--- config.mk ---
export PLATFORM = ihp-sg13g2
export DESIGN_NAME = pc_fetch_ctrl
export DESIGN_NICKNAME = d
export VERILOG_FILES = /design/src/rtl/pc_pkg.sv /design/src/rtl/pc_bubble_counter.sv /design/src/rtl/pc_fetch_ctrl.sv
export SDC_FILE = /design/constraint.sdc
export NUM_CORES = 1
export LEC_CHECK = 0
export BUFFER_PORTS_ARGS = -buffer_cell sg13g2_buf_4
export CAP_MARGIN = 0
export CELL_PAD_IN_SITES_DETAIL_PLACEMENT = 1
export CELL_PAD_IN_SITES_GLOBAL_PLACEMENT = 2
export CORE_ASPECT_RATIO = 0.6
export CORE_MARGIN = 24
export CORE_UTILIZATION = 30
export DETAILED_ROUTE_END_ITERATION = 12
export MAX_ROUTING_LAYER = Metal4
export PLACE_DENSITY = 0.85
export SLEW_MARGIN = 10
export SYNTH_ARGS = -nofsm -noshare
export SYNTH_HDL_FRONTEND = slang
export SYNTH_SLANG_ARGS = --single-unit
--- constraint.sdc ---
create_clock -name clk -period 2.1 [get_ports clk]
set_input_delay 0.315 -clock clk [delete_from_list [all_inputs] [get_ports clk]]
set_output_delay 0.315 -clock clk [all_outputs]
set_load 0.02 [all_outputs]
--- src/rtl/pc_pkg.sv ---
// Shared types and constants for the IF-stage program-counter controller.
package pc_pkg;

    localparam int PC_W_DEF = 16;
    localparam int BUB_W    = 2;

    typedef enum logic [1:0] {
        BOOT  = 2'd0,
        RUN   = 2'd1,
        FLUSH = 2'd2
    } fetch_state_t;

    // The countdown starts at bubbles-1 so that FLUSH lasts exactly that many cycles.
    function automatic logic [BUB_W-1:0] bubble_load(input int n);
        logic [BUB_W-1:0] v;
        v = '0;
        if (n > 0) begin
            v = BUB_W'(n - 1);
        end
        return v;
    endfunction

endpackage

--- src/rtl/pc_bubble_counter.sv ---
// Down-counter that paces the FLUSH bubbles after a redirect.
module pc_bubble_counter
    import pc_pkg::*;
(
    input  logic             clk,
    input  logic             rst_n,
    input  logic             i_load,
    input  logic [BUB_W-1:0] i_load_val,
    input  logic             i_dec,
    output logic             o_zero
);

    logic [BUB_W-1:0] r_count;

    always_ff @(posedge clk or negedge rst_n) begin
        if (!rst_n) begin
            r_count <= '0;
        end else if (i_load) begin
            r_count <= i_load_val;
        end else if (i_dec && (r_count != '0)) begin
            r_count <= r_count - 1'b1;
        end
    end

    assign o_zero = (r_count == '0);

endmodule

--- src/rtl/pc_fetch_ctrl.sv ---
// IF-stage PC owner: sequential advance under a valid/ready handshake, redirects with bubbles.
// Optional redirect counter enabled by defining PC_FETCH_REDIRECT_CNT_EN.
module pc_fetch_ctrl
    import pc_pkg::*;
#(
    parameter int              PC_W          = PC_W_DEF,
    parameter logic [PC_W-1:0] RESET_PC      = '0,
    parameter int              PC_INC        = 2,
    parameter int              FLUSH_BUBBLES = 1
) (
    input  logic            clk,
    input  logic            rst_n,
    input  logic            stall_i,
    input  logic            redirect_i,
    input  logic [PC_W-1:0] redirect_target_i,
    input  logic            fetch_ready_i,
    output logic [PC_W-1:0] fetch_pc_o,
    output logic            fetch_valid_o,
    output logic [PC_W-1:0] next_seq_pc_o,
    output logic            misalign_o,
    output logic [15:0]     redirect_count_o
);

    localparam logic [BUB_W-1:0] BUB_LOAD = bubble_load(FLUSH_BUBBLES);

    fetch_state_t    r_state;
    fetch_state_t    w_state_next;
    logic [PC_W-1:0] r_pc;
    logic [PC_W-1:0] w_pc_next;
    logic [PC_W-1:0] w_next_seq;
    logic [PC_W-1:0] w_target;
    logic            w_tgt_misaligned;
    logic            r_misalign;
    logic            w_bub_load;
    logic            w_bub_dec;
    logic            w_bub_zero;

    assign w_next_seq = r_pc + PC_W'(PC_INC);

    always_ff @(posedge clk or negedge rst_n) begin
        if (!rst_n) begin
            r_state    <= BOOT;
            r_pc       <= RESET_PC;
            r_misalign <= 1'b0;
        end else begin
            r_state <= w_state_next;
            r_pc    <= w_pc_next;
            if (redirect_i && w_tgt_misaligned) begin
                r_misalign <= 1'b1;
            end
        end
    end

    always_comb begin
        w_state_next     = r_state;
        w_pc_next        = r_pc;
        w_bub_load       = 1'b0;
        w_bub_dec        = 1'b0;
        w_target         = redirect_target_i;
        w_tgt_misaligned = (PC_INC == 2) && redirect_target_i[0];
        if (w_tgt_misaligned) begin
            w_target[0] = 1'b0;
        end

        case (r_state)
            BOOT: begin
                w_state_next = RUN;
            end
            RUN: begin
                if (fetch_ready_i && !stall_i) begin
                    w_pc_next = w_next_seq;
                end
            end
            FLUSH: begin
                if (w_bub_zero) begin
                    w_state_next = RUN;
                end else begin
                    w_bub_dec = 1'b1;
                end
            end
            default: begin
                w_state_next = BOOT;
            end
        endcase

        // A redirect overrides stall, backpressure and any bubble in progress.
        if (redirect_i) begin
            w_pc_next  = w_target;
            w_bub_dec  = 1'b0;
            if (FLUSH_BUBBLES == 0) begin
                w_state_next = RUN;
            end else begin
                w_state_next = FLUSH;
                w_bub_load   = 1'b1;
            end
        end
    end

    pc_bubble_counter u_bubble_counter (
        .clk        (clk),
        .rst_n      (rst_n),
        .i_load     (w_bub_load),
        .i_load_val (BUB_LOAD),
        .i_dec      (w_bub_dec),
        .o_zero     (w_bub_zero)
    );

`ifdef PC_FETCH_REDIRECT_CNT_EN
    logic [15:0] r_redirect_cnt;

    always_ff @(posedge clk or negedge rst_n) begin
        if (!rst_n) begin
            r_redirect_cnt <= 16'h0000;
        end else if (redirect_i && (r_redirect_cnt != 16'hFFFF)) begin
            r_redirect_cnt <= r_redirect_cnt + 16'h0001;
        end
    end

    assign redirect_count_o = r_redirect_cnt;
`else
    assign redirect_count_o = 16'h0000;
`endif

    assign fetch_pc_o    = r_pc;
    assign fetch_valid_o = (r_state == RUN);
    assign next_seq_pc_o = w_next_seq;
    assign misalign_o    = r_misalign;

endmodule

==> results of run 1 <==
area by class of cell:
cell class,count,area [um2],area share [%]
repair buffers,63,835,25.0
multi-input cells,128,1310,39.2
clock buffers,5,72.6,2.17
tie cells,18,131,3.91
flip-flops and latches,20,980,29.3
inverters,3,16.3,0.488
cell families after synthesis:
kind of cell / after synthesis / synth area share, %
flip-flops: 20 / 39.0
buffers and inverters: 30 / 8.53
XOR/XNOR: 21 / 12.1
AO/OA/AOI/OAI: 18 / 7.08
other: 1 / 0.289
AND/OR/NAND/NOR: 89 / 32.9
stage by stage:
stage	cell area [um2]	hold WS, ps	util, %	worst slack [ps]	cells
5_1_grt	3340	279	41.6	144	237
2_1_floorplan	2630	270	-	696	196
4_1_cts	3340	285	41.6	281	237
3_3_place_gp	3270	277	40.7	574	232
6_report	3340	286	41.6	315	237
3_5_place_dp	3270	281	40.7	488	232
placed cells by master (no fill, tap or decap), types with 4 or more instances in the layout:
master    instances
buf_1            11
buf_4            57
dfrbpq_1         20
nand2_1          27
nand2b_1          5
nand3_1          16
nand4_1           9
nor2_1            5
nor2b_1          10
o21ai_1          11
or4_1             4
tielo            18
xnor2_1           9
xor2_1           12
critical path, stage by stage (launching register included):
cell and delay [ps]:
dfrbpq_1 270, nand4_1 310, nor3_1 350, nand2_1 120, xnor2_1 100, buf_4 120
path summary, 6_finish.rpt:
| check | to | startpoint | slack (ps) | cells after the start |
|---|---|---|---|---|
| max reg2reg | fetch_pc_o[12]$_DFFE_PN0P_ | fetch_pc_o[1]$_DFFE_PN0P_ | 790 | 4 |
| max in group asynchronous | fetch_pc_o[6]$_DFFE_PN0P_ | rst_n | 1440 | 2 |
| min reg2reg | misalign_o$_DFFE_PN0P_ | misalign_o$_DFFE_PN0P_ | 290 | 1 |
| min in group asynchronous | fetch_pc_o[12]$_DFFE_PN0P_ | rst_n | 350 | 1 |
| max | next_seq_pc_o[13] | fetch_pc_o[1]$_DFFE_PN0P_ | 320 | 5 |
| min | fetch_pc_o[6]$_DFFE_PN0P_ | redirect_target_i[6] | 290 | 3 |
per-layer routing:
layer | track usage, % | vias to the layer above
Metal1 | - | 707
Metal2 | 10.2 | 599
Metal5 | - | -
Metal4 | 0 | 0
Metal3 | 8.47 | 2
report_power, final:
group,internal [mW],total [mW],switching [mW]
clock,0.0876,0.176,0.0877
sequential,0.538,0.570,0.0313
combinational,0.114,0.235,0.120
sequential cells by signal (all words and copies together), names as in the netlist:
| register | flops |
|---|---|
| fetch_pc_o | 15 |
| misalign_o | 1 |
| r_state | 2 |
| u_bubble_counter.r_count | 2 |
==> out/qor.csv, run 1 <==
stage,metric,value,unit
sta,setup_tns,0,ps
drt,ant_nets,0,
worst_setup_path,crit_required,1780,ps
drt,metal2Wirelength,3480,um
worst_setup_path,path_class,flop to output port,
sta,slew_headroom,86.8,%
power_and_ir_drop,ir_worst_vdd,0.00633,V
power_and_ir_drop,power_density,293,nW/um2
worst_setup_path,end_kind,output port,
synthesis,yosys_register_bits,20,
drt,dr.pass1.iters,4,
drt,drc,0,
sta,period_share,85.0,%
cts,cts_resized,0,
drt,dr_wl_metal4,3,um
cts,cts_root_buf,buf_4,
drt,via_per_inst,5.52,
synthesis,synthFlopType,dfrbpq_1,
cts,clkLatencyLatePin,190,ps
floorplanning,row_count,18,
global_route,grt_pass1_vias,1492,
cts,cts-buffers-inserted,5,
cells_and_area,area_growth,33.2,%
cts,cts.htree.levels,2,
global_route,grt_pass1_wl,10200,um
synthesis,ys_types,26,
floorplanning,well_tap_count,0,
drt,drt_iter0_markers,62,
drt,post_drt_wl_per_cell,28.3,um
floorplanning,die_x,166,um
place,gp_congestion,0.656,
synthesis,yosysTopAreaCell,dfrbpq_1,
synthesis,post-synth-top-count-cell,nand2_1,
floorplanning,coreArea,8030,um2
sta,setup_viol,0,
global_route,overflow,0,
synthesis,postSynthCellCount,179,
outcome,status,completed,
sta,clock_skew,3.68,ps
floorplanning,start_util,31.3,%
floorplanning,io_pins,71,
power_and_ir_drop,p_total,980,uW
synthesis,synthTopCellsByCount,"nand2_1 (27), buf_1 (26), dfrbpq_1 (20)",
cells_and_area,drive_gt1_share,24.9,%
synthesis,yosys_warnings,1,
synthesis,synth_area_leaders,"dfrbpq_1 (39%), nand2_1 (7.8%), buf_1 (7.5%)",
sta,slew_viol_final,0,
global_route,antenna_found_initial,0,
cts,path_clk_slew,40,ps
drt,top_layer_used,Metal4,
run,maxCapViolations,0,
cts,cts_num_sinks,20,
cts,ctsLongestPathBuffers,2,
drt,vias,1308,
sta,worst_pin_slew,332,ps
sta,grt_setup_unrepaired,false,
floorplanning,die_area,19700,um2
global_route,grt_max_degree,9,
hold_path,holdCritPathClass,primary input to flop,
cells_and_area,nNetsFinal,260,
sta,drv_fanout,0,
cts,cts_setup_buffers,0,
sta,fmax,0.560,GHz
worst_setup_path,critical_path_arrival,1470,ps
drt,drt-total-wl,6700,um
synthesis,syn_area_per_cell,14.0,um2
global_route,grt.total_usage,6.44,%
power_and_ir_drop,power.leakage,294,nW
worst_setup_path,critical_path.max_fanout,8,
sta,min_period,1780,ps
synthesis,seq_area_frac_synth,39.0,%
worst_setup_path,start_kind,flop,
cts,tritoncts,built,
place,hpwl,5620,um
drt,dr_wl_metal3,3220,um
sta,hold_violations,0,
synthesis,netlist_area,2510,um2
floorplanning,die_h,119,um
synthesis,synth_top_area_share,39.0,%
cts,holdBufCountCts,0,
cells_and_area,fill_cells,579,
place,port_buffers,52,
cells_and_area,antenna_cells,0,
(Power assumes the default switching activity.)
==> inputs of run 2 (changes only) <==
--- a/config.mk
+++ b/config.mk
@@ -11,10 +11,10 @@
 export CELL_PAD_IN_SITES_GLOBAL_PLACEMENT = 2
 export CORE_ASPECT_RATIO = 0.6
 export CORE_MARGIN = 24
-export CORE_UTILIZATION = 30
+export CORE_UTILIZATION = 28
 export DETAILED_ROUTE_END_ITERATION = 12
 export MAX_ROUTING_LAYER = Metal4
-export PLACE_DENSITY = 0.85
+export PLACE_DENSITY = 0.8
 export SLEW_MARGIN = 10
 export SYNTH_ARGS = -nofsm -noshare
 export SYNTH_HDL_FRONTEND = slang
==> constraint.sdc (replaced) <==
create_clock -name clk -period 1.8 [get_ports clk]
set_input_delay 0.27 -clock clk [delete_from_list [all_inputs] [get_ports clk]]
set_output_delay 0.27 -clock clk [all_outputs]
set_load 0.02 [all_outputs]
==> out/qor.csv, run 2 (same netlist as run 1, synthesis figures left out) <==
stage,metric,value,unit,change
outcome,status,completed,,unchanged
sta,hold-worst-slack,245,ps,was 286 ps
worst_setup_path,path_class,flop to output port,,unchanged
worst_setup_path,critical_path_arrival,1340,ps,was 1470 ps
hold_path,holdCritPathClass,primary input to flop,,unchanged
cells_and_area,fill_cells,606,,was 579
worst_setup_path,end_kind,output port,,unchanged
cells_and_area,largest_register_ffs,15,,unchanged
drt,drt-total-wl,6990,um,was 6700 um
global_route,grt_max_degree,9,,unchanged
drt,drc,0,,unchanged
place,port_buffers,52,,unchanged
worst_setup_path,reg2regPathDepth,6,,was 4
drt,via_per_inst,5.47,,was 5.52
run,maxCapViolations,0,,unchanged
place,gp_congestion,0.635,,was 0.656
floorplanning,row_count,18,,unchanged
sta,worst_pin_slew,367,ps,was 332 ps
cells_and_area,layout_common_cells,"buf_4 (57), nand2_1 (27), dfrbpq_1 (20)",,unchanged
global_route,grt.total_usage,6.37,%,was 6.44%
drt,vias,1323,,was 1308
power_and_ir_drop,power_density,338,nW/um2,was 293 nW/um2
global_route,grt_pass1_wl,10400,um,was 10200 um
cells_and_area,area_growth,35.0,%,was 33.2%
cts,cts.htree.levels,2,,unchanged
worst_setup_path,critical_path.max_fanout,8,,unchanged
floorplanning,coreArea,8300,um2,was 8030 um2
sta,drv_fanout,0,,unchanged
worst_setup_path,crit_required,1530,ps,was 1780 ps
floorplanning,die_area,20700,um2,was 19700 um2
floorplanning,well_tap_count,0,,unchanged
cells_and_area,multi_input_area,1320,um2,was 1310 um2
sta,slew_headroom,85.4,%,was 86.8%
worst_setup_path,start_kind,flop,,unchanged
sta,grt_setup_unrepaired,false,,unchanged
sta,clock_skew,2.73,ps,was 3.68 ps
cells_and_area,nNetsFinal,265,,was 260
hold_path,holdPathEnd,fetch_pc_o[4]$_DFFE_PN0P_,,was fetch_pc_o[6]$_DFFE_PN0P_
floorplanning,die_h,121,um,was 119 um
cells_and_area,antenna_cells,0,,unchanged
worst_setup_path,reg2reg_slack,540,ps,was 790 ps
sta,setup_tns,0,ps,unchanged
sta,min_period,1610,ps,
sta,slew_viol_final,0,,unchanged
sta,setup_viol,0,,unchanged
cts,clkLatencyLatePin,190,ps,about the same
cts,cts_root_buf,buf_4,,unchanged
worst_setup_path,worstReg2RegEnd,fetch_pc_o[14]$_DFFE_PN0P_,,was fetch_pc_o[12]$_DFFE_PN0P_
place,hpwl,5790,um,was 5620 um
hold_path,hp-start,redirect_target_i[4],,was redirect_target_i[6]
power_and_ir_drop,power.leakage,303,nW,was 294 nW
sta,fmax,0.622,GHz,
cts,ctsLongestPathBuffers,2,,unchanged
cts,path_clk_slew,40,ps,about the same
global_route,antenna_found_initial,0,,unchanged
cts,cts-buffers-inserted,5,,unchanged
floorplanning,start_util,30.3,%,was 31.3%
cts,cts_num_sinks,20,,unchanged
power_and_ir_drop,ir_worst_vdd,0.00476,V,was 0.00633 V
cells_and_area,seq_area,980,um2,unchanged
hold_path,hold_depth,3,,unchanged
power_and_ir_drop,p_total,1.15,mW,was 980 uW
drt,ant_nets,0,,unchanged
worst_setup_path,r2r-start,fetch_pc_o[1]$_DFFE_PN0P_,,unchanged
drt,dr.pass1.iters,4,,unchanged
sta,hold_violations,0,,unchanged
global_route,grt_pass1_vias,1470,,was 1492
global_route,overflow,0,,unchanged
floorplanning,die_x,170,um,was 166 um
sta,period_share,89.3,%,
drt,drt_iter0_markers,62,,unchanged
cts,tritoncts,built,,unchanged
cells_and_area,final_common_cell,buf_4,,unchanged
drt,post_drt_wl_per_cell,28.9,um,was 28.3 um
cells_and_area,drive_gt1_share,25.6,%,was 24.9%
floorplanning,io_pins,71,,unchanged
## run 2: final cells by class
cell class	count	share of cell area (%)
clock buffers	5	2.14
inverters	3	0.482
multi-input cells	128	38.8
flip-flops and latches	20	28.9
tie cells	18	3.85
repair buffers	68	25.8
## run 2: worst max-delay path, stage by stage, from the launching register on
cell	delay, ps
dfrbpq_1	290
nand4_1	280
nor4_2	160
buf_2	140
nand2_1	70
xnor2_1	90
buf_4	120
## run 2: worst max-delay path by stage
stage / from / to / slack [ps]
2_1_floorplan: fetch_pc_o[1]$_DFFE_PN0P_ / next_seq_pc_o[15] / 440
3_3_place_gp: fetch_pc_o[1]$_DFFE_PN0P_ / next_seq_pc_o[15] / 370
3_5_place_dp: fetch_pc_o[1]$_DFFE_PN0P_ / next_seq_pc_o[15] / 280
4_1_cts: fetch_pc_o[1]$_DFFE_PN0P_ / next_seq_pc_o[15] / 70
5_1_grt: fetch_pc_o[1]$_DFFE_PN0P_ / next_seq_pc_o[15] / 40
6_report: fetch_pc_o[1]$_DFFE_PN0P_ / next_seq_pc_o[15] / 190
## run 2: power breakdown
part | internal [mW] | switching, mW | total (mW)
combinational | 0.134 | 0.142 | 0.276
sequential | 0.628 | 0.0378 | 0.666
clock | 0.102 | 0.103 | 0.206
## run 2: layer usage
metal / global-route usage [%] / wire [um] / vias to the layer above / part of all wire [%]
Metal3: 7.70 / 3210 / 8 / 46
Metal1: - / - / 716 / -
Metal5: - / 0 / - / 0
Metal4: 0 / 35 / 0 / 0.50
Metal2: 11.0 / 3750 / 599 / 54
## run 2: timing repair
action,in CTS,in global routing
setup buffers,0,3
gates resized for setup,0,1
endpoints found under the setup margin,0,4
hold buffers,0,0
## run 2: metrics by stage
stage	cells	area [um2]	setup WS, ps	util, %
2_1_floorplan	196	2630	441	-
3_3_place_gp	234	3290	366	39.6
3_5_place_dp	234	3290	283	39.6
4_1_cts	239	3360	65.8	40.5
5_1_grt	242	3390	37.2	40.9
6_report	242	3390	192	40.9
==> inputs of run 3 (changes only) <==
--- a/config.mk
+++ b/config.mk
@@ -10,7 +10,7 @@
 export CELL_PAD_IN_SITES_DETAIL_PLACEMENT = 1
 export CELL_PAD_IN_SITES_GLOBAL_PLACEMENT = 2
 export CORE_ASPECT_RATIO = 0.6
-export CORE_MARGIN = 24
+export CORE_MARGIN = 18
 export CORE_UTILIZATION = 28
 export DETAILED_ROUTE_END_ITERATION = 12
 export MAX_ROUTING_LAYER = Metal4
==> out/qor.csv, run 3 (same netlist as run 1, synthesis figures left out) <==
stage,metric,value,unit,change
worst_setup_path,cp.buffers_inverters,1,,was 2
global_route,grt_pass1_wl,10100,um,was 10400 um
worst_setup_path,critical_path.max_fanout,8,,unchanged
global_route,antenna_found_initial,0,,unchanged
cells_and_area,layout_common_cells,"buf_4 (57), nand2_1 (27), dfrbpq_1 (20)",,unchanged
drt,drt_iter0_markers,77,,was 62
cts,cts_resized,0,,unchanged
worst_setup_path,start_kind,flop,,unchanged
cts,tritoncts,built,,unchanged
cts,cts.htree.levels,2,,unchanged
worst_setup_path,critPathMaxStageDelay,320,ps,was 290 ps
place,gp_congestion,0.585,,was 0.635
worst_setup_path,crit_chain,"nand4_1, nor4_2, nand2_1, xnor2_1, buf_4",,"was nand4_1, nor4_2, buf_2, nand2_1, xnor2_1, buf_4"
sta,slew_headroom,87.7,%,was 85.4%
sta,grt_setup_unrepaired,true,,was false
place,port_buffers,52,,unchanged
floorplanning,well_tap_count,0,,unchanged
global_route,grt_pass1_vias,1435,,was 1470
sta,slew_viol_final,0,,unchanged
outcome,status,completed,,unchanged
cells_and_area,nNetsFinal,262,,was 265
drt,dr_wl_metal4,11,um,was 35 um
place,placed_area,3290,um2,about the same
cts,cts_setup_buffers,0,,unchanged
cts,cts_root_buf,buf_4,,unchanged
global_route,grt_max_degree,9,,unchanged
floorplanning,start_util,28.7,%,was 30.3%
sta,worst_slack,152,ps,was 192 ps
sta,setup_viol,0,,unchanged
worst_setup_path,cp_slowest_cell,nor4_2,,was dfrbpq_1
hold_path,holdCritPathClass,primary input to flop,,unchanged
worst_setup_path,crit_required,1530,ps,about the same
cells_and_area,final_cell_count_no_fill,239,,was 242
drt,vias,1293,,was 1323
cts,cts-buffers-inserted,5,,unchanged
cells_and_area,largest_register_ffs,15,,unchanged
run,maxCapViolations,0,,unchanged
place,hpwl,5420,um,was 5790 um
cells_and_area,drive_gt1_share,24.7,%,was 25.6%
worst_setup_path,end_kind,output port,,unchanged
sta,drv_fanout,0,,unchanged
drt,drt-total-wl,6510,um,was 6990 um
floorplanning,die_area,17300,um2,was 20700 um2
floorplanning,die_h,109,um,was 121 um
cells_and_area,final_common_cell,buf_4,,unchanged
sta,setup_tns,0,ps,unchanged
power_and_ir_drop,ir_worst_vdd,0.00372,V,was 0.00476 V
drt,dr_wl_metal3,3180,um,was 3210 um
worst_setup_path,reg2regPathDepth,5,,was 6
place,pre_cts_ws,329,ps,was 283 ps
power_and_ir_drop,power_density,341,nW/um2,was 338 nW/um2
cts,cts_num_sinks,20,,unchanged
cts,ctsLongestPathBuffers,2,,unchanged
drt,via_per_inst,5.41,,was 5.47
sta,hold_violations,0,,unchanged
worst_setup_path,path_depth,5,,was 6
drt,dr.pass1.iters,4,,unchanged
cells_and_area,postLayoutCoreUtil,38.4,%,was 40.9%
cts,holdBufCountCts,0,,unchanged
floorplanning,coreArea,8760,um2,was 8300 um2
sta,period_share,91.6,%,was 89.3%
global_route,grt.total_usage,7.22,%,was 6.37%
worst_setup_path,critical_path_arrival,1380,ps,was 1340 ps
cells_and_area,fill_cells,632,,was 606
floorplanning,row_count,19,,was 18
drt,post_drt_wl_per_cell,27.2,um,was 28.9 um
drt,drc,0,,unchanged
cells_and_area,design_area,3360,um2,was 3390 um2
hold_path,hold_depth,3,,unchanged
worst_setup_path,path_class,flop to output port,,unchanged
sta,clock_skew,1.76,ps,was 2.73 ps
power_and_ir_drop,power.leakage,335,nW,was 303 nW
floorplanning,die_x,158,um,was 170 um
drt,metal2Wirelength,3310,um,was 3750 um
cells_and_area,area_growth,33.7,%,was 35.0%
cells_and_area,antenna_cells,0,,unchanged
global_route,overflow,0,,unchanged
sta,worst_pin_slew,308,ps,was 367 ps
sta,fmax,0.607,GHz,was 0.622 GHz
sta,min_period,1650,ps,was 1610 ps
floorplanning,io_pins,71,,unchanged
place,dpl.cell_count,234,,unchanged
cts,path_clk_slew,40,ps,about the same
worst_setup_path,critPathTopFamily,simple AND/OR/NAND/NOR gates,,unchanged
drt,ant_nets,0,,unchanged
cts,clkLatencyLatePin,190,ps,about the same
run 3: changes by cell type in the layout (fill, tap and decap cells not counted), sizes merged:
cell	previous run	this run
buf	73	70
run 3: power by group:
| part | internal (mW) | switching (mW) |
|---|---|---|
| Sequential | 0.628 | 0.0353 |
| Combinational | 0.134 | 0.142 |
| Clock | 0.102 | 0.103 |
run 3: path summary, 6_finish.rpt:
kind | from | endpoint | slack [ps]
min in group asynchronous | rst_n | fetch_pc_o[13]$_DFFE_PN0P_ | 300
worst max register to register | r_state[0]$_DFFE_PN0P_ | fetch_pc_o[11]$_DFFE_PN0P_ | 520
worst min-delay path | redirect_target_i[6] | fetch_pc_o[6]$_DFFE_PN0P_ | 240
max in group asynchronous | rst_n | misalign_o$_DFFE_PN0P_ | 1210
worst min register to register | misalign_o$_DFFE_PN0P_ | misalign_o$_DFFE_PN0P_ | 290
worst max-delay path | fetch_pc_o[1]$_DFFE_PN0P_ | next_seq_pc_o[15] | 150
run 3: worst min-delay path, cell delays in order:
cell and delay, ps:
buf_4 60, nand2_1 30, o21ai_1 40
run 3: layout make-up:
class | instances | area [um2] | area share (%)
Clock buffer | 5 | 72.6 | 2.16
Inverter | 3 | 16.3 | 0.486
Multi-Input combinational cell | 128 | 1310 | 39.0
Sequential cell | 20 | 980 | 29.2
Tie cell | 18 | 131 | 3.89
Timing Repair Buffer | 65 | 849 | 25.3
run 3: layer usage:
layer	GRT usage, %	share of wire [%]	vias up
Metal1	-	-	708
Metal2	11.8	51	583
Metal3	9.34	49	2
Metal4	0	0.17	0
Metal5	-	0	-
run 3: per-stage QoR:
| stage | hold WS (ps) | total power [mW] |
|---|---|---|
| after floorplan | 270 | 0.807 |
| after global placement | 281 | 0.948 |
| after detailed placement | 281 | 0.950 |
| after CTS | 233 | 1.15 |
| after global routing | 240 | 1.19 |
| final | 238 | 1.15 |
